File: src/rtl/layer_sched_pkg.sv
// rtl/layer_sched_pkg.sv - shared state encoding, loop codes and loop-order helpers for layer_sched
package layer_sched_pkg;

    typedef enum logic [2:0] {
        ST_IDLE  = 3'd0,
        ST_LOAD  = 3'd1,
        ST_ISSUE = 3'd2,
        ST_WAIT  = 3'd3,
        ST_DONE  = 3'd4,
        ST_GAP   = 3'd5
    } sched_state_t;

    localparam logic [1:0] LOOP_PAT    = 2'd0;
    localparam logic [1:0] LOOP_FTRGRP = 2'd1;
    localparam logic [1:0] LOOP_BLK    = 2'd2;

    // Outer patch, middle filter group, inner block.
    localparam logic [5:0] LOOP_PTY_DEFAULT = {LOOP_PAT, LOOP_FTRGRP, LOOP_BLK};

    // Three distinct codes, none of them 3, is exactly a permutation of {0,1,2}.
    function automatic logic loop_pty_legal(input logic [5:0] pty);
        logic [1:0] c_out;
        logic [1:0] c_mid;
        logic [1:0] c_in;
        c_out = pty[5:4];
        c_mid = pty[3:2];
        c_in  = pty[1:0];
        return (c_out != 2'd3) && (c_mid != 2'd3) && (c_in != 2'd3) &&
               (c_out != c_mid) && (c_out != c_in) && (c_mid != c_in);
    endfunction

    function automatic logic sel3(input logic [1:0] code, input logic a, input logic b, input logic c);
        case (code)
            LOOP_PAT:    return a;
            LOOP_FTRGRP: return b;
            default:     return c;
        endcase
    endfunction

    // Increment condition for the loop with the given code, from the slot it occupies.
    function automatic logic loop_inc(input logic [1:0] code, input logic [1:0] code_in,
                                      input logic [1:0] code_mid, input logic w_in, input logic w_mid);
        if (code == code_in)
            return 1'b1;
        else if (code == code_mid)
            return w_in;
        else
            return w_in & w_mid;
    endfunction

endpackage

File: src/rtl/layer_sched_wrap_cnt.sv
// rtl/layer_sched_wrap_cnt.sv - wrapping loop counter with clear, increment, wrap flag and carry-out
module sched_wrap_cnt
    import layer_sched_pkg::*;
#(
    parameter int W = 6
) (
    input  logic         clk,
    input  logic         rst,
    input  logic         clr,
    input  logic         inc,
    input  logic [W-1:0] max,
    output logic [W-1:0] cnt,
    output logic         wrap,
    output logic         carry
);

    assign wrap  = (cnt == max);
    assign carry = inc & wrap;

    always_ff @(posedge clk or posedge rst) begin
        if (rst)
            cnt <= '0;
        else if (clr)
            cnt <= '0;
        else if (inc)
            cnt <= wrap ? '0 : cnt + 1'b1;
    end

endmodule

File: src/rtl/layer_sched.sv
// rtl/layer_sched.sv - per-layer loop-nest sequencer issuing tile commands to the PE array
module layer_sched
    import layer_sched_pkg::*;
#(
    parameter int FRAME_WIDTH  = 6,
    parameter int PATCH_WIDTH  = 8,
    parameter int FTRGRP_WIDTH = 6,
    parameter int BLK_WIDTH    = 6,
    parameter int LAYER_WIDTH  = 5
) (
    input  logic                    clk,
    input  logic                    rst,
    input  logic                    CFGIF_rdy,
    input  logic [5:0]              CFG_LoopPty,
    input  logic [FRAME_WIDTH-1:0]  CFG_NumFrm,
    input  logic [PATCH_WIDTH-1:0]  CFG_NumPat,
    input  logic [FTRGRP_WIDTH-1:0] CFG_NumFtrGrp,
    input  logic [BLK_WIDTH-1:0]    CFG_NumBlk,
    input  logic [LAYER_WIDTH-1:0]  CFG_NumLay,
    output logic                    Rst_Layer,
    output logic                    SCH_val,
    input  logic                    PESCH_rdy,
    input  logic                    PESCH_done,
    output logic [FRAME_WIDTH-1:0]  SCH_Frm,
    output logic [PATCH_WIDTH-1:0]  SCH_Pat,
    output logic [FTRGRP_WIDTH-1:0] SCH_FtrGrp,
    output logic [BLK_WIDTH-1:0]    SCH_Blk,
    output logic [LAYER_WIDTH-1:0]  SCH_Lay,
    output logic                    SCH_First,
    output logic                    SCH_Last,
    output logic                    SCH_Busy,
    output logic                    SCH_AllDone,
    output logic                    SCH_CfgErr
);

    sched_state_t            state;
    logic [5:0]              pty_q;
    logic [FRAME_WIDTH-1:0]  max_frm;
    logic [PATCH_WIDTH-1:0]  max_pat;
    logic [FTRGRP_WIDTH-1:0] max_ftr;
    logic [BLK_WIDTH-1:0]    max_blk;
    logic [LAYER_WIDTH-1:0]  num_lay_q;

    logic clr_cnt, adv;
    logic wrap_frm, wrap_pat, wrap_ftr, wrap_blk;
    logic carry_frm, carry_pat, carry_ftr, carry_blk;
    logic inc_frm, inc_pat, inc_ftr, inc_blk;
    logic w_in, w_mid, layer_end;

    assign clr_cnt = (state == ST_LOAD);
    assign adv     = (state == ST_WAIT) && PESCH_done;

    // Carry chain is steered by the latched order; wraps are registered compares, so no loop.
    assign w_in    = sel3(pty_q[1:0], wrap_pat, wrap_ftr, wrap_blk);
    assign w_mid   = sel3(pty_q[3:2], wrap_pat, wrap_ftr, wrap_blk);
    assign inc_pat = adv & loop_inc(LOOP_PAT,    pty_q[1:0], pty_q[3:2], w_in, w_mid);
    assign inc_ftr = adv & loop_inc(LOOP_FTRGRP, pty_q[1:0], pty_q[3:2], w_in, w_mid);
    assign inc_blk = adv & loop_inc(LOOP_BLK,    pty_q[1:0], pty_q[3:2], w_in, w_mid);
    assign inc_frm = sel3(pty_q[5:4], carry_pat, carry_ftr, carry_blk);

    // Frame carry-out fires only when the finished tile was the last of the layer.
    assign layer_end = carry_frm;

    assign SCH_First = SCH_val && (SCH_Frm == '0) && (SCH_Pat == '0) &&
                       (SCH_FtrGrp == '0) && (SCH_Blk == '0);
    assign SCH_Last  = SCH_val & wrap_frm & wrap_pat & wrap_ftr & wrap_blk;

    sched_wrap_cnt #(.W(FRAME_WIDTH)) u_cnt_frm (
        .clk(clk), .rst(rst), .clr(clr_cnt), .inc(inc_frm), .max(max_frm),
        .cnt(SCH_Frm), .wrap(wrap_frm), .carry(carry_frm)
    );
    sched_wrap_cnt #(.W(PATCH_WIDTH)) u_cnt_pat (
        .clk(clk), .rst(rst), .clr(clr_cnt), .inc(inc_pat), .max(max_pat),
        .cnt(SCH_Pat), .wrap(wrap_pat), .carry(carry_pat)
    );
    sched_wrap_cnt #(.W(FTRGRP_WIDTH)) u_cnt_ftr (
        .clk(clk), .rst(rst), .clr(clr_cnt), .inc(inc_ftr), .max(max_ftr),
        .cnt(SCH_FtrGrp), .wrap(wrap_ftr), .carry(carry_ftr)
    );
    sched_wrap_cnt #(.W(BLK_WIDTH)) u_cnt_blk (
        .clk(clk), .rst(rst), .clr(clr_cnt), .inc(inc_blk), .max(max_blk),
        .cnt(SCH_Blk), .wrap(wrap_blk), .carry(carry_blk)
    );

    always_ff @(posedge clk or posedge rst) begin
        if (rst) begin
            state       <= ST_IDLE;
            pty_q       <= LOOP_PTY_DEFAULT;
            max_frm     <= '0;
            max_pat     <= '0;
            max_ftr     <= '0;
            max_blk     <= '0;
            num_lay_q   <= '0;
            SCH_val     <= 1'b0;
            Rst_Layer   <= 1'b0;
            SCH_AllDone <= 1'b0;
            SCH_Busy    <= 1'b0;
            SCH_CfgErr  <= 1'b0;
            SCH_Lay     <= '0;
        end else begin
            Rst_Layer   <= 1'b0;
            SCH_AllDone <= 1'b0;
            case (state)
                ST_IDLE: begin
                    if (CFGIF_rdy) begin
                        state    <= ST_LOAD;
                        SCH_Busy <= 1'b1;
                    end
                end
                ST_LOAD: begin
                    max_frm   <= CFG_NumFrm;
                    max_pat   <= CFG_NumPat;
                    max_ftr   <= CFG_NumFtrGrp;
                    max_blk   <= CFG_NumBlk;
                    num_lay_q <= CFG_NumLay;
                    if (loop_pty_legal(CFG_LoopPty)) begin
                        pty_q <= CFG_LoopPty;
                    end else begin
                        pty_q      <= LOOP_PTY_DEFAULT;
                        SCH_CfgErr <= 1'b1;
                    end
                    SCH_val <= 1'b1;
                    state   <= ST_ISSUE;
                end
                ST_ISSUE: begin
                    if (PESCH_rdy) begin
                        SCH_val <= 1'b0;
                        state   <= ST_WAIT;
                    end
                end
                ST_WAIT: begin
                    if (PESCH_done) begin
                        if (layer_end) begin
                            Rst_Layer   <= 1'b1;
                            SCH_AllDone <= (SCH_Lay == num_lay_q);
                            state       <= ST_DONE;
                        end else begin
                            SCH_val <= 1'b1;
                            state   <= ST_ISSUE;
                        end
                    end
                end
                ST_DONE: begin
                    SCH_Lay  <= (SCH_Lay == num_lay_q) ? '0 : SCH_Lay + 1'b1;
                    SCH_Busy <= 1'b0;
                    state    <= ST_GAP;
                end
                ST_GAP: begin
                    state <= ST_IDLE;
                end
                default: begin
                    state <= ST_IDLE;
                end
            endcase
        end
    end

endmodule

File: config.mk
export PLATFORM = asap7
export DESIGN_NAME = layer_sched
export DESIGN_NICKNAME = d
export VERILOG_FILES = /design/src/rtl/layer_sched_pkg.sv /design/src/rtl/layer_sched_wrap_cnt.sv /design/src/rtl/layer_sched.sv
export SDC_FILE = /design/constraint.sdc
export NUM_CORES = 1
export LEC_CHECK = 0
export BUFFER_PORTS_ARGS = -buffer_cell BUFx2_ASAP7_75t_R
export CAP_MARGIN = 20
export CORE_ASPECT_RATIO = 0.5
export CORE_MARGIN = 1
export CORE_UTILIZATION = 37
export CORNER = TC
export CTS_CLUSTER_DIAMETER = 8
export DETAILED_ROUTE_END_ITERATION = 7
export PLACE_DENSITY = 0.56
export SYNTH_ARGS = -nofsm -noshare
export SYNTH_HDL_FRONTEND = slang
export SYNTH_HIERARCHICAL = 1
export SYNTH_MINIMUM_KEEP_SIZE = 0
export SYNTH_SLANG_ARGS = --single-unit
File: constraint.sdc
# times in ps, capacitances in fF
create_clock -name clk -period 920 [get_ports clk]
set_input_delay 92 -clock clk [delete_from_list [all_inputs] [get_ports clk]]
set_output_delay 92 -clock clk [all_outputs]
set_load 1 [all_outputs]
== Yosys cells after proc, flatten, opt, wreduce, memory -nomap -nowiden ==
Index checks and enable logic that the tools add are counted.
Operators by class
  add/subtract/negate cells: 5
  $mul: 0
  div/mod/pow operators: 0
  order comparisons: 0
  equality and inequality tests: 26
  shifts and indexed selects: 0
  muxes and demuxes: 40
  bitwise operators: 13
  reduce and logical (&&, ||, !) cells: 28
Operators with widths (number)
  6-bit 2-to-1 mux: 10
  8-bit 2-to-1 mux: 3
  6-bit by 1-bit adder with 6-bit output (second input constant): 3
  6-bit == test: 3
  6-bit logical NOT: 3
  1-bit 2-to-1 mux: 16
  3-bit one-hot mux with 5 select lines: 1
  2-bit != test (second input constant): 7
  1-bit AND: 12
  3-bit 2-to-1 mux: 4
  1-bit logical AND: 10
  2-bit nonzero test: 5
  8-bit by 1-bit adder with 8-bit output (second input constant): 1
  8-bit == test: 1
  8-bit logical NOT: 1
  1-bit one-hot mux with 2 select lines: 4
  2-bit by 1-bit == test with 1-bit output (second input constant): 3
  3-bit by 2-bit == test with 1-bit output (second input constant): 2
  2-bit logical NOT: 3
  2-bit != test: 3
  5-bit by 1-bit adder with 5-bit output (second input constant): 1
  5-bit == test: 1
  5-bit 2-to-1 mux: 1
  1-bit by 2-bit == test with 1-bit output (first input constant): 2
  10 further kinds: 12
Storage, ports and cells
  register bits: 76
  bits in latches: 0
  RAM bits: 0
  memory bits (read-only): 0
  input bits: 42
  word-level logic and storage cells: 129
  memories kept: 0

== Longest topological paths before layout ==
Gate-level depths: netlist of the first run.
  depth in word-level cells: 12
  gate-level depth with buffers: 20

== Modules after synthesis ==
The synthesis of the first run kept the hierarchy.
By module, submodules not included
  layer_sched: times used 1, cells an instance 272, area each 38.827 um^2, seq. area each 18.954 um^2
  sched_wrap_cnt (u_cnt_blk ...): times used 3, cells an instance 47, area each 6.663 um^2, seq. area each 2.274 um^2
  sched_wrap_cnt (u_cnt_pat): times used 1, cells an instance 57, area each 7.990 um^2, seq. area each 3.033 um^2

== Worst setup path before layout of the first run ==
Ideal clock, no wire load.
  path kind: register to register
  from: reg u_cnt_pat.cnt[2]
  to: reg u_cnt_frm.cnt[5]
  library setup time: 20.9 ps
  arrival: 524.4 ps
  required time: 899.1 ps
  slack: 374.7 ps
  stages on the path, launching flop included: 20
  path buffers: 1
  clock period less this slack: 545.3 ps
  cells stage by stage: DFFASRHQNx1 -> XNOR2x2 -> OR4x1 -> OR2x2 -> INVx1 -> NAND2x1 -> OA211x2 -> NOR2x1 -> AO32x1 -> INVx1 -> OR3x2 -> INVx2 -> AND2x2 -> AO21x1 -> AO21x1 -> BUFx3 -> NOR2x1 -> OR4x1 -> XNOR2x1 -> NOR2x1
Between the ends
  longest elaborated chain between the ends: 9
  elaborated cells between the ends (all ways): 18
  classes of those cells: eq/ne (1); mux (9); bitwise (7); reduce/logical (1)
Ends and longest elaborated chain
  start: declaration: RTL line layer_sched_wrap_cnt.sv:12  | output logic [W-1:0] cnt,
  start signal: assignment: RTL line layer_sched_wrap_cnt.sv:26  | cnt <= wrap ? '0 : cnt + 1'b1;
  8-bit == test *: RTL line layer_sched_wrap_cnt.sv:17  | assign wrap = (cnt == max);
  net wrap_pat: RTL line layer_sched.sv:45  | logic wrap_frm, wrap_pat, wrap_ftr, wrap_blk;
  1-bit one-hot mux with 2 select lines: RTL line layer_sched_pkg.sv:33  | case (code)
  1-bit AND: RTL line layer_sched_pkg.sv:48  | return w_in & w_mid;
  1-bit 2-to-1 mux *: RTL line layer_sched_pkg.sv:45  | else if (code == code_mid)
  1-bit 2-to-1 mux *: RTL line layer_sched_pkg.sv:43  | if (code == code_in)
  1-bit AND *: RTL line layer_sched.sv:56  | assign inc_pat = adv & loop_inc(LOOP_PAT, pty_q[1:0], pty_q[3:2], w_in, w_mid);
  net inc_pat: RTL line layer_sched.sv:47  | logic inc_frm, inc_pat, inc_ftr, inc_blk;
  1-bit AND *: RTL line layer_sched_wrap_cnt.sv:18  | assign carry = inc & wrap;
  net carry_pat: RTL line layer_sched.sv:46  | logic carry_frm, carry_pat, carry_ftr, carry_blk;
  1-bit one-hot mux with 2 select lines *: RTL line layer_sched_pkg.sv:33
  net inc_frm: RTL line layer_sched.sv:47
  2-bit nonzero test (no source line) *
  end signal: assignment: RTL line layer_sched_wrap_cnt.sv:26
  end: declaration: RTL line layer_sched_wrap_cnt.sv:12
The timed path passes the listed nets; every way through them passes the cells marked *.
A chain may end at the register's enable or synchronous reset.

== Worst setup path after layout of the first run ==
Same ends and word-level chain as after synthesis.

==> results of run 1 <==
-- metrics by stage --
stage	cell area [um2]	setup slack [ps]	hold WS, ps	total power (uW)
after floorplan	69.9	375	53.7	236
after global placement	76.5	343	55.2	261
after detailed placement	76.5	335	55.9	262
after CTS	78.3	330	42.8	328
after global routing	78.3	309	43.2	338
final	78.3	328	44.7	325
-- worst reg2reg max path, delay by kind of cell, from the launching register on --
kind,cells,stage delay (ps)
buffers and inverters,3,43
AOI/OAI and AO/OA,4,135
and+or+nand+nor,9,245
xor gates and xnor gates,2,70
DFF,1,82
-- logic make-up (layout without fill, tap and decap cells) --
logic type | Yosys count | count (layout) | share of synthesized area
compound gates | 77 | 77 | 0.136
xor+xnor | 42 | 42 | 0.103
buf+inv | 101 | 185 | 0.0770
flops | 76 | 76 | 0.431
other cells | 5 | 76 | 0.00327
simple gates | 169 | 169 | 0.249
-- placed cells by master (no fill, tap or decap), drive strengths merged --
cell       synthesis  final
XNOR2             26     26
OA221              1      1
OAI21              5      5
AOI21              6      6
OA31               1      1
AND3              18     18
NAND2             24     24
TIEHI              5     76
OA21              36     36
DFFASRHQN         76     76
NOR3               5      5
OR3               16     16
NOR2              23     23
AOI22              2      2
AND4               9      9
AO31               4      4
BUF               11     92
XOR2              16     16
INV               90     93
OR4               13     13
OR5                5      5
OR2               39     39
AND2              13     13
AND5               4      4
AO32               8      8
AO221              2      2
OA211              5      5
AO21               7      7
-- metal layers --
layer,wire (um),track usage
M2,622,0.184
M3,635,0.131
M4,107,0.0278
M5,53,0.0201
M6,0,0
M7,0,0
-- report_power, final --
part,leakage [uW],switching (uW),internal [uW]
logic,0.0422,60.5,68.0
registers,0.0128,19.3,111
clock network,0.00216,34.6,31.7
-- area by class of cell --
type	instances	area, um2
fillers	957	95.7
tie cells	76	3.32
well taps	68	1.98
multi-input cells	288	32.6
repair buffers	79	5.76
clock inverters	3	0.219
inverters	90	4.04
flip-flops and latches	76	28.8
clock buffers	13	1.55
-- worst paths after layout --
kind | to | startpoint | cells past startpoint
worst max-delay path | u_cnt_frm/cnt[5] | u_cnt_pat/cnt[2] | 18
worst min-delay path | u_cnt_ftr/cnt[0] | rst | 2
worst max register to register | u_cnt_frm/cnt[5] | u_cnt_pat/cnt[2] | 18
worst min register to register | SCH_CfgErr | SCH_CfgErr | 1
max in group asynchronous | pty_q[1] | rst | 2
min in group clk | num_lay_q[2] | CFG_NumLay[2] | 2
-- flip-flops by register name, indices dropped and copies added (netlist names) --
| register | count |
|---|---|
| u_cnt_pat/cnt | 8 |
| u_cnt_frm/cnt | 6 |
| state | 3 |
| SCH_Busy | 1 |
| max_pat | 8 |
| num_lay_q | 5 |
| max_ftr | 6 |
| max_blk | 6 |
| Rst_Layer | 1 |
| SCH_Lay | 5 |
| SCH_CfgErr | 1 |
| u_cnt_ftr/cnt | 6 |
| pty_q | 6 |
| u_cnt_blk/cnt | 6 |
| SCH_val | 1 |
| max_frm | 6 |
| SCH_AllDone | 1 |
==> metrics.md, run 1 <==
| Metric | Value |
|---|---|
| Inserted Clock Buffers | `9` |
| Global-route wire length before repair | `between 2 and 2.5 mm` |
| Die Height | `11.5 um` |
| F_max | `around 1700 MHz` |
| Bufs and invs on worst path | `3` |
| Cells after Synth | `470` |
| Largest net degree at the start of global routing | `51` |
| Postcts setup bufs | `0` |
| Final setup TNS | `0 ps` |
| Final core utilization | `0.450` |
| DRT antenna net count | `0` |
| Most used DFF post-synth | `DFFASRHQNx1` |
| Cell repeated most along the worst path | `NOR2x1` |
| Vias | `~4600` |
| Hpwl dp | `1.05 mm` |
| Maximum vdd drop | `1.03 mV` |
| Top cells by count, synth | `INVx1 (87), DFFASRHQNx1 (76), OR2x2 (39), OA21x2 (36)` |
| Status | `complete, no violations` |
| Worst path arrival time | `approximately 640 ps` |
| DRC viols | `0` |
| Hold WC Path Type | `in2async` |
| Finished Layout Cells | `693` |
| Die Width | `~21 um` |
| YS warnings | `36` |
| Number of I/O pins | `80` |
| DIE AREA | `242 um2` |
| Power Dens Cells | `4150 mW/mm2` |
| Clock Skew | `5.05 ps` |
| Wire length per cell | `2.05 um` |
| Yosys cell types | `45` |
| Post-cts sizing count | `0` |
| CP max stage delay | `82 ps` |
| Layout cell share with drive strength beyond 1 | `0.397` |
| Yosys top cell area share | `0.431` |
| Number of synthesized register bits | `76` |
| Std-Cell Rows | `34` |
| H-Tree Depth | `3` |
| Max Buffers Root-to-Sink | `2` |
| Clock-pin slew on the worst setup and hold paths | `26 ps` |
| Critical Setup Path Class | `reg2reg` |
| Gpl congestion | `around 0.55` |
| GRT Util Overall | `0.0733` |
| Placed insts | `677` |
| Core Region | `between 150 and 200 um2` |
| Critical Path Source Type | `flip-flop` |
| Number of detailed-route iterations in the first pass | `4` |
| Worst path cell trace | `XNOR2x2 -> OR4x1 -> OR2x2 -> INVx1 -> NAND2x1 -> OA211x2 -> NOR2x1 -> AO32x1 -> INVx1 -> OR3x2 -> INVx2 -> AND2x2 -> AO21x1 -> AO21x1 -> NOR2x1 -> OR4x1 -> XNOR2x1 -> NOR2x1` |
| Delay-heaviest family, CP | `simple AND/OR/NAND/NOR gates` |
| Root Buffer | `BUFx4` |
| Diode count | `0` |
| Slew Limit Fails | `0` |
| Worst R2R Setup Slack | `328 ps` |
| Top cells by area, synth | `DFFASRHQNx1 (43%), INVx1 (5.7%), OA21x2 (5.5%), OR2x2 (5.1%), XNOR2x2 (4.8%)` |
| I/O Buffers | `79` |
| Min cycle time layout | `roughly 590 ps` |
| CTS tree | `built` |
| Synth-to-layout area growth | `17.2%` |
| CP max FO | `8` |
| RSZ-0062 raised after global routing | `no` |
| Sequential fraction of the synthesis area | `0.431` |
| Leak Pwr | `0.0572 uW` |
| Syn_area_per_cell | `0.142 um2` |
| Avg Vias per Cell | `6.59` |
| Setup-failing EPs final | `0` |
| Final Hold Fails | `0` |
| Clk sinks | `76` |
| Post-Route WL | `1.42 mm` |
| Worst-Margin Slew | `236 ps` |
| CTS Hold Buffers Added | `0` |
| Synthesized area | `66.8 um2` |
| Slew headroom | `0.263` |
| Fin crit share | `0.644` |
| Critical path endpoint category | `flip-flop` |
| Worst-Skew Late Latency | `64 ps` |
| GR Overflow Total | `0` |
| Vias in the first global route | `4348` |
| Leading area contributor after synthesis | `DFFASRHQNx1` |
| Critical Path RT | `about 970 ps` |
| Max Cap Violations | `0` |
| Asr flop ratio synth | `1.00` |
| Most frequent cell after synthesis | `INVx1` |
| Nets | `roughly 660` |
| DRT iter0 DRCs | `between 70 and 80` |
| Critical path's slowest cell | `DFFASRHQNx1` |
| Initial core utilization | `0.384` |
No activity file was read; power rests on OpenSTA's default activity.
==> run 2: changes to the inputs <==
--- a/config.mk
+++ b/config.mk
@@ -5,6 +5,7 @@
 export SDC_FILE = /design/constraint.sdc
 export NUM_CORES = 1
 export LEC_CHECK = 0
+export ABC_AREA = 1
 export BUFFER_PORTS_ARGS = -buffer_cell BUFx2_ASAP7_75t_R
 export CAP_MARGIN = 20
 export CORE_ASPECT_RATIO = 0.5
@@ -13,7 +14,7 @@
 export CORNER = TC
 export CTS_CLUSTER_DIAMETER = 8
 export DETAILED_ROUTE_END_ITERATION = 7
-export PLACE_DENSITY = 0.56
+export PLACE_DENSITY = 0.55
 export SYNTH_ARGS = -nofsm -noshare
 export SYNTH_HDL_FRONTEND = slang
 export SYNTH_HIERARCHICAL = 1
==> constraint.sdc (replaced) <==
# times in ps, capacitances in fF
create_clock -name clk -period 560 [get_ports clk]
set_input_delay 56 -clock clk [delete_from_list [all_inputs] [get_ports clk]]
set_output_delay 56 -clock clk [all_outputs]
set_load 1 [all_outputs]
==> metrics.md, run 2 <==
| Metric | Value |
|---|---|
| RSZ-0062 raised after global routing | `no (unchanged)` |
| Layout cell share with drive strength beyond 1 | `0.245 (was 0.397)` |
| Adder-cell area share of the yosys netlist | `0 (unchanged)` |
| Most frequent cell after synthesis | `INVx1 (unchanged)` |
| Hold WC Path Type | `in2reg (was in2async)` |
| Vias | `4737 (was 4567)` |
| Status | `complete, no violations (unchanged)` |
| Hold WS | `8.03 ps (was 44.7 ps)` |
| Core Region | `184 um2 (was 174 um2)` |
| Inserted Clock Buffers | `9 (unchanged)` |
| Worst min-delay path startpoint | `CFG_NumLay[0]` |
| Postcts setup bufs | `0 (unchanged)` |
| Power Dens Cells | `8820 mW/mm2 (was 4150 mW/mm2)` |
| DRT iter0 DRCs | `47 (was 75)` |
| Sequential fraction of the synthesis area | `0.407 (was 0.431)` |
| R2R Path Start | `u_cnt_pat/cnt[4] (was u_cnt_pat/cnt[2])` |
| Largest net degree at the start of global routing | `36 (was 51)` |
| Cells after Synth | `518 (was 470)` |
| Yosys top cell area share | `0.407 (was 0.431)` |
| Clock Skew | `4.94 ps (was 5.05 ps)` |
| CP startpoint | `u_cnt_pat/cnt[4] (was u_cnt_pat/cnt[2])` |
| GRT Util Overall | `0.0735 (was 0.0733)` |
| Std-Cell Rows | `35 (was 34)` |
| Main combinational cell family by area after synthesis | `simple AND/OR/NAND/NOR gates (unchanged)` |
| Worst-Skew Late Latency | `66 ps (was 64 ps)` |
| Xor and xnor area share after synthesis | `0.124 (was 0.103)` |
| Complex-gate fraction of the synthesized area | `0.110 (was 0.136)` |
| Most used DFF post-synth | `DFFASRHQNx1 (unchanged)` |
| Critical Path RT | `607 ps (was 967 ps)` |
| DRT antenna net count | `0 (unchanged)` |
| Synth-to-layout area growth | `16.6% (was 17.2%)` |
| DRC viols | `0 (unchanged)` |
| Most used cells in the layout excluding fill and tap cells | `INVx1 (92), BUFx2 (79), DFFASRHQNx1 (76), TIEHIx1 (76), NOR2x1 (70) (was INVx1 (86), BUFx2 (80), DFFASRHQNx1 (76), TIEHIx1 (76), OR2x2 (39))` |
| Maximum vdd drop | `2.23 mV (was 1.03 mV)` |
| Clk sinks | `76 (unchanged)` |
| Leak Pwr | `0.0585 uW (was 0.0572 uW)` |
| Final Hold Fails | `0 (unchanged)` |
| Vias in the first global route | `4541 (was 4348)` |
| H-Tree Depth | `3 (unchanged)` |
| Post-cts sizing count | `0 (unchanged)` |
| Slew headroom | `0.658 (was 0.263)` |
| Yosys cell types | `34 (was 45)` |
| Fill cells | `1031 (was 957)` |
| Fin area | `82.6 um2 (was 78.3 um2)` |
| Max Cap Violations | `0 (unchanged)` |
| Initial core utilization | `0.385 (was 0.384)` |
| I/O Buffers | `79 (unchanged)` |
| Top cells by count, synth | `INVx1 (93), DFFASRHQNx1 (76), NOR2x1 (70), NAND2x1 (42), AO21x1 (40) (was INVx1 (87), DFFASRHQNx1 (76), OR2x2 (39), OA21x2 (36))` |
| Most common cell after layout, fill and taps aside | `INVx1 (unchanged)` |
| Fin crit share | `0.905 (was 0.644)` |
| Diode count | `0 (unchanged)` |
| Avg Vias per Cell | `6.34 (was 6.59)` |
| F_max | `1970 MHz (was 1690 MHz)` |
| YS warnings | `36 (unchanged)` |
| Simple-Gate Fraction of Synth Area | `0.273 (was 0.249)` |
| Syn_area_per_cell | `0.137 um2 (was 0.142 um2)` |
| Die Width | `21.6 um (was 21.0 um)` |
| Critical Setup Path Class | `reg2reg (unchanged)` |
| Leading area contributor after synthesis | `DFFASRHQNx1 (unchanged)` |
| Gpl congestion | `0.551 (was 0.552)` |
| Synthesized area | `70.8 um2 (was 66.8 um2)` |
| Final setup TNS | `0 ps (unchanged)` |
| Die Height | `11.8 um (was 11.5 um)` |
| Number of I/O pins | `80 (unchanged)` |
| Worst-Margin Slew | `110 ps (was 236 ps)` |
| Hpwl dp | `1.11 mm (was 1.05 mm)` |
| Wire length per cell | `1.95 um (was 2.05 um)` |
| Min cycle time layout | `507 ps (was 592 ps)` |
| Setup-failing EPs final | `0 (unchanged)` |
| Root Buffer | `BUFx4 (unchanged)` |
| CTS Hold Buffers Added | `0 (unchanged)` |
| Clock-pin slew on the worst setup and hold paths | `27 ps (was 26 ps)` |
| Worst path arrival time | `553 ps (was 639 ps)` |
| Slew Limit Fails | `0 (unchanged)` |
| Post-Route WL | `1.46 mm (was 1.42 mm)` |
| Critical path endpoint category | `flip-flop (unchanged)` |
| Max Buffers Root-to-Sink | `2 (unchanged)` |
| GR Overflow Total | `0 (unchanged)` |
| Global-route wire length before repair | `2.31 mm (was 2.23 mm)` |
| Top cells by area, synth | `DFFASRHQNx1 (41%), NOR2x1 (8.6%), XOR2x2 (6.1%), INVx1 (5.7%), NAND2x1 (5.2%) (was DFFASRHQNx1 (43%), INVx1 (5.7%), OA21x2 (5.5%), OR2x2 (5.1%), XNOR2x2 (4.8%))` |
| Nets | `714 (was 662)` |
| CP max FO | `4 (was 8)` |
| Asr flop ratio synth | `1.00 (unchanged)` |
| Number of detailed-route iterations in the first pass | `4 (unchanged)` |
| Placed Area | `80.9 um2 (was 76.5 um2)` |
| Critical Path Source Type | `flip-flop (unchanged)` |
| DIE AREA | `254 um2 (was 242 um2)` |
| Number of synthesized register bits | `76 (unchanged)` |
| Largest regs | `max_pat: 8 flops, u_cnt_pat/cnt: 8 flops (unchanged)` |
| CTS tree | `built (unchanged)` |
run 2: cell types whose count changed in the layout (fill, tap and decap cells not counted), sizes merged, moves of 21 or more:
cell / change
NAND2: +22
NOR2: +51
OAI21: +21
OA21: -32
AO21: +33
OR2: -39
run 2: worst paths after layout:
path,end,slack [ps],cells past startpoint
min reg2reg,SCH_CfgErr,56,1
max reg2reg,SCH_val,53,18
max in group asynchronous,state[2],431,3
min in group asynchronous,u_cnt_frm/cnt[2],8,2
max,SCH_val,53,18
min,num_lay_q[0],8,2
run 2: cells by family after synthesis:
kind of cell / count (synthesis)
flip-flops: 76
XOR/XNOR: 53
buffers and inverters: 113
other: 5
AND/OR/NAND/NOR: 194
AO/OA/AOI/OAI: 77
run 2: where the power goes:
part | leakage (uW) | internal, uW | switching (uW)
Clock | 0.00212 | 47.6 | 60.3
Combinational | 0.0444 | 169 | 213
Sequential | 0.0120 | 197 | 42.3
run 2: per-stage QoR:
stage                     cells   util  power [uW]  setup WS (ps)
after global routing        747  0.449         761           32.9
final                       747  0.449         729           53.4
after floorplan             589      -         590           98.1
after global placement      731  0.439         626           70.7
after detailed placement    731  0.439         627           64.4
after CTS                   747  0.449         735           58.4
run 2: per-layer routing:
layer	global-route usage	part of all wire	vias up	wire length, um
M7	0	0	-	0
M1	-	-	1790	-
M2	0.182	0.45	2663	657
M3	0.133	0.44	212	640
M4	0.0272	0.071	72	103
M6	0	0	0	0
M5	0.0203	0.039	0	57
run 2: worst max-delay path, cell delays in order (launching register included):
cell and delay (ps):
DFFASRHQNx1 77, XOR2x2 43, AND2x2 20, AND4x1 46, NAND2x1 16, NAND3x1 29, OAI21x1 18, AOI21x1 25
INVx1 22, NOR2x1 16, AO21x1 20, AO21x1 15, OA21x2 26, INVx1 15, NOR2x1 23, AOI21x1 20
INVx1 20, OAI21x1 16, NAND2x2 15
run 2: final cells by class:
cell class | instances | area (um2) | area share
sequential | 76 | 28.8 | 0.349
clock inverter | 5 | 0.394 | 0.00476
inverter | 102 | 4.68 | 0.0566
tie | 76 | 3.32 | 0.0402
tap | 70 | 2.04 | 0.0247
multi-input combinational | 324 | 36.0 | 0.435
timing repair buffer | 83 | 6.11 | 0.0739
clock buffer | 11 | 1.33 | 0.0161
==> run 3: changes to the inputs <==
--- a/config.mk
+++ b/config.mk
@@ -10,11 +10,11 @@
 export CAP_MARGIN = 20
 export CORE_ASPECT_RATIO = 0.5
 export CORE_MARGIN = 1
-export CORE_UTILIZATION = 37
+export CORE_UTILIZATION = 58
 export CORNER = TC
 export CTS_CLUSTER_DIAMETER = 8
 export DETAILED_ROUTE_END_ITERATION = 7
-export PLACE_DENSITY = 0.55
+export PLACE_DENSITY = 0.8
 export SYNTH_ARGS = -nofsm -noshare
 export SYNTH_HDL_FRONTEND = slang
 export SYNTH_HIERARCHICAL = 1
==> metrics.md, run 3 (synthesis gave the netlist of run 2 again) <==
| Metric | Value |
|---|---|
| DRT iter0 DRCs | `68 (was 47)` |
| Setup WS post-layout | `59.5 ps (was 53.4 ps)` |
| Clk network pwr share | `0.149 (was 0.148)` |
| Area of the multi-input gates | `36.0 um2 (unchanged)` |
| Post-Route WL | `1.34 mm (was 1.46 mm)` |
| Inserted Clock Buffers | `9 (unchanged)` |
| Min cycle time layout | `500 ps (was 507 ps)` |
| Cell repeated most along the worst path | `INVx1 (unchanged)` |
| Wire length per cell | `1.83 um (was 1.95 um)` |
| Critical path's slowest cell | `DFFASRHQNx1 (unchanged)` |
| Final Hold Fails | `0 (unchanged)` |
| RSZ-0062 raised after global routing | `no (unchanged)` |
| Post-Place Setup Slack | `69.4 ps (was 64.4 ps)` |
| Worst-Skew Late Latency | `63 ps (was 66 ps)` |
| R2R Path Start | `u_cnt_pat/cnt[4] (unchanged)` |
| Global-route wire length before repair | `2.14 mm (was 2.31 mm)` |
| NetSw | `309 uW (was 315 uW)` |
| Critical Path Source Type | `flip-flop (unchanged)` |
| CTS tree | `built (unchanged)` |
| Critical path endpoint category | `flip-flop (unchanged)` |
| Std-Cell Rows | `28 (was 35)` |
| Status | `complete, no violations (unchanged)` |
| CP max FO | `4 (unchanged)` |
| CP startpoint | `u_cnt_pat/cnt[4] (unchanged)` |
| Clk sinks | `76 (unchanged)` |
| Hpwl dp | `1.02 mm (was 1.11 mm)` |
| Nets | `713 (was 714)` |
| Hold Path Sink | `num_lay_q[3] (was num_lay_q[0])` |
| Die Height | `9.82 um (was 11.8 um)` |
| H-Tree Depth | `3 (unchanged)` |
| Synth-to-layout area growth | `16.1% (was 16.6%)` |
| F_max | `2000 MHz (was 1970 MHz)` |
| Sw Share | `0.422 (was 0.433)` |
| Vias in the first global route | `4436 (was 4541)` |
| Postcts setup bufs | `0 (unchanged)` |
| Worst path cell trace | `XOR2x2 -> AND2x2 -> AND4x1 -> NAND2x1 -> NAND3x1 -> OAI21x1 -> AOI21x1 -> INVx1 -> NOR2x1 -> AO21x1 -> AO21x1 -> OA21x2 -> INVx1 -> NOR2x1 -> AOI21x1 -> INVx1 -> OAI21x1 -> NAND2x2 (unchanged)` |
| Hold path depth | `2 (unchanged)` |
| Power Dens Cells | `8900 mW/mm2 (was 8820 mW/mm2)` |
| Layout cell share with drive strength beyond 1 | `0.244 (was 0.245)` |
| Gpl congestion | `0.552 (was 0.551)` |
| Worst-Margin Slew | `239 ps (was 110 ps)` |
| GR Overflow Total | `0 (unchanged)` |
| Critical Path RT | `604 ps (was 607 ps)` |
| Vias | `4846 (was 4737)` |
| Number of detailed-route iterations in the first pass | `4 (unchanged)` |
| Final setup TNS | `0 ps (unchanged)` |
| Clock-pin slew on the worst setup and hold paths | `24 ps (was 27 ps)` |
| Slew headroom | `0.253 (was 0.658)` |
| Hold WC Path Type | `in2reg (unchanged)` |
| Setup-failing EPs final | `0 (unchanged)` |
| Leak Pwr | `0.0585 uW (about the same)` |
| Initial core utilization | `0.603 (was 0.385)` |
| Avg Vias per Cell | `6.62 (was 6.34)` |
| CP max stage delay | `77 ps (about the same)` |
| Cell-internal power | `423 uW (was 414 uW)` |
| Clock Skew | `4.24 ps (was 4.94 ps)` |
| Hold WS | `10.7 ps (was 8.03 ps)` |
| DIE AREA | `173 um2 (was 254 um2)` |
| DRC viols | `0 (unchanged)` |
| Most common cell after layout, fill and taps aside | `INVx1 (unchanged)` |
| Largest regs | `max_pat: 8 flops, u_cnt_pat/cnt: 8 flops (unchanged)` |
| Post-cts sizing count | `0 (unchanged)` |
| Worst R2R Setup Slack | `60 ps (was 53 ps)` |
| Max Buffers Root-to-Sink | `2 (unchanged)` |
| Critical Setup Path Class | `reg2reg (unchanged)` |
| Diode count | `0 (unchanged)` |
| Root Buffer | `BUFx4 (unchanged)` |
| Number of I/O pins | `80 (unchanged)` |
| Core Region | `118 um2 (was 184 um2)` |
| GRT Util Overall | `0.0970 (was 0.0735)` |
| Sequential share of power | `0.328 (was 0.329)` |
| Fin crit share | `0.894 (was 0.905)` |
| I/O Buffers | `79 (unchanged)` |
| CTS Hold Buffers Added | `0 (unchanged)` |
| Maximum vdd drop | `3.50 mV (was 2.23 mV)` |
| Largest net degree at the start of global routing | `51 (was 36)` |
| Worst min-delay path startpoint | `CFG_NumLay[3] (was CFG_NumLay[0])` |
| Max Cap Violations | `0 (unchanged)` |
| Die Width | `17.6 um (was 21.6 um)` |
| Worst r2r path cells | `18 (unchanged)` |
| R2r endpoint | `SCH_val (unchanged)` |
| Worst path arrival time | `545 ps (was 553 ps)` |
| DRT antenna net count | `0 (unchanged)` |
| Most used cells in the layout excluding fill and tap cells | `INVx1 (92), BUFx2 (83), DFFASRHQNx1 (76), TIEHIx1 (76), NOR2x1 (70) (was INVx1 (92), BUFx2 (79), DFFASRHQNx1 (76), TIEHIx1 (76), NOR2x1 (70))` |
| Register area | `28.8 um2 (unchanged)` |
| Fill cells | `660 (was 1031)` |
| Slew Limit Fails | `0 (unchanged)` |
| Comb pwr share | `0.523 (about the same)` |
[run 3: worst max path at each step]
stage / endpoint
after global routing: SCH_val
after detailed placement: SCH_val
after floorplan: SCH_val
after CTS: SCH_val
after global placement: SCH_val
final: SCH_val
[run 3: power by group through the flow]
stage	Clock (uW)	Sequential (uW)	Combinational (uW)
after global placement	0	243	376
after floorplan	0	242	347
after CTS	109	240	382
after detailed placement	0	244	380
final	109	240	383
after global routing	114	243	400
[run 3: through the flow]
stage | cell area, um2 | std cells | util | power, uW
finish | 82.2 | 732 | 0.699 | 732
global route | 82.2 | 732 | 0.699 | 758
CTS | 82.2 | 732 | 0.699 | 732
detailed placement | 80.4 | 716 | 0.684 | 625
global placement | 80.4 | 716 | 0.684 | 620
floorplan | 73.9 | 589 | - | 590
[run 3: worst max-delay path, delay by kind of cell (launching register included)]
family / cells / cell delay (ps)
AO/OA/AOI/OAI: 7 / 138
flip-flops: 1 / 77
XOR/XNOR: 1 / 44
buffers and inverters: 3 / 55
AND/OR/NAND/NOR: 7 / 163
[run 3: layout make-up]
class,count,share of cell area
multi-input cells,324,0.437
flip-flops and latches,76,0.350
repair buffers,82,0.0732
inverters,102,0.0569
tie cells,76,0.0404
clock buffers,16,0.0218
well taps,56,0.0199
[run 3: routing by layer]
metal	up-vias	global-route usage	part of all wire	wire, um
M1	1789	-	-	-
M2	2683	0.238	0.38	502
M3	320	0.178	0.47	624
M4	54	0.0350	0.12	165
M5	0	0.0282	0.034	46
M6	0	0	0	0
M7	-	0	0	0
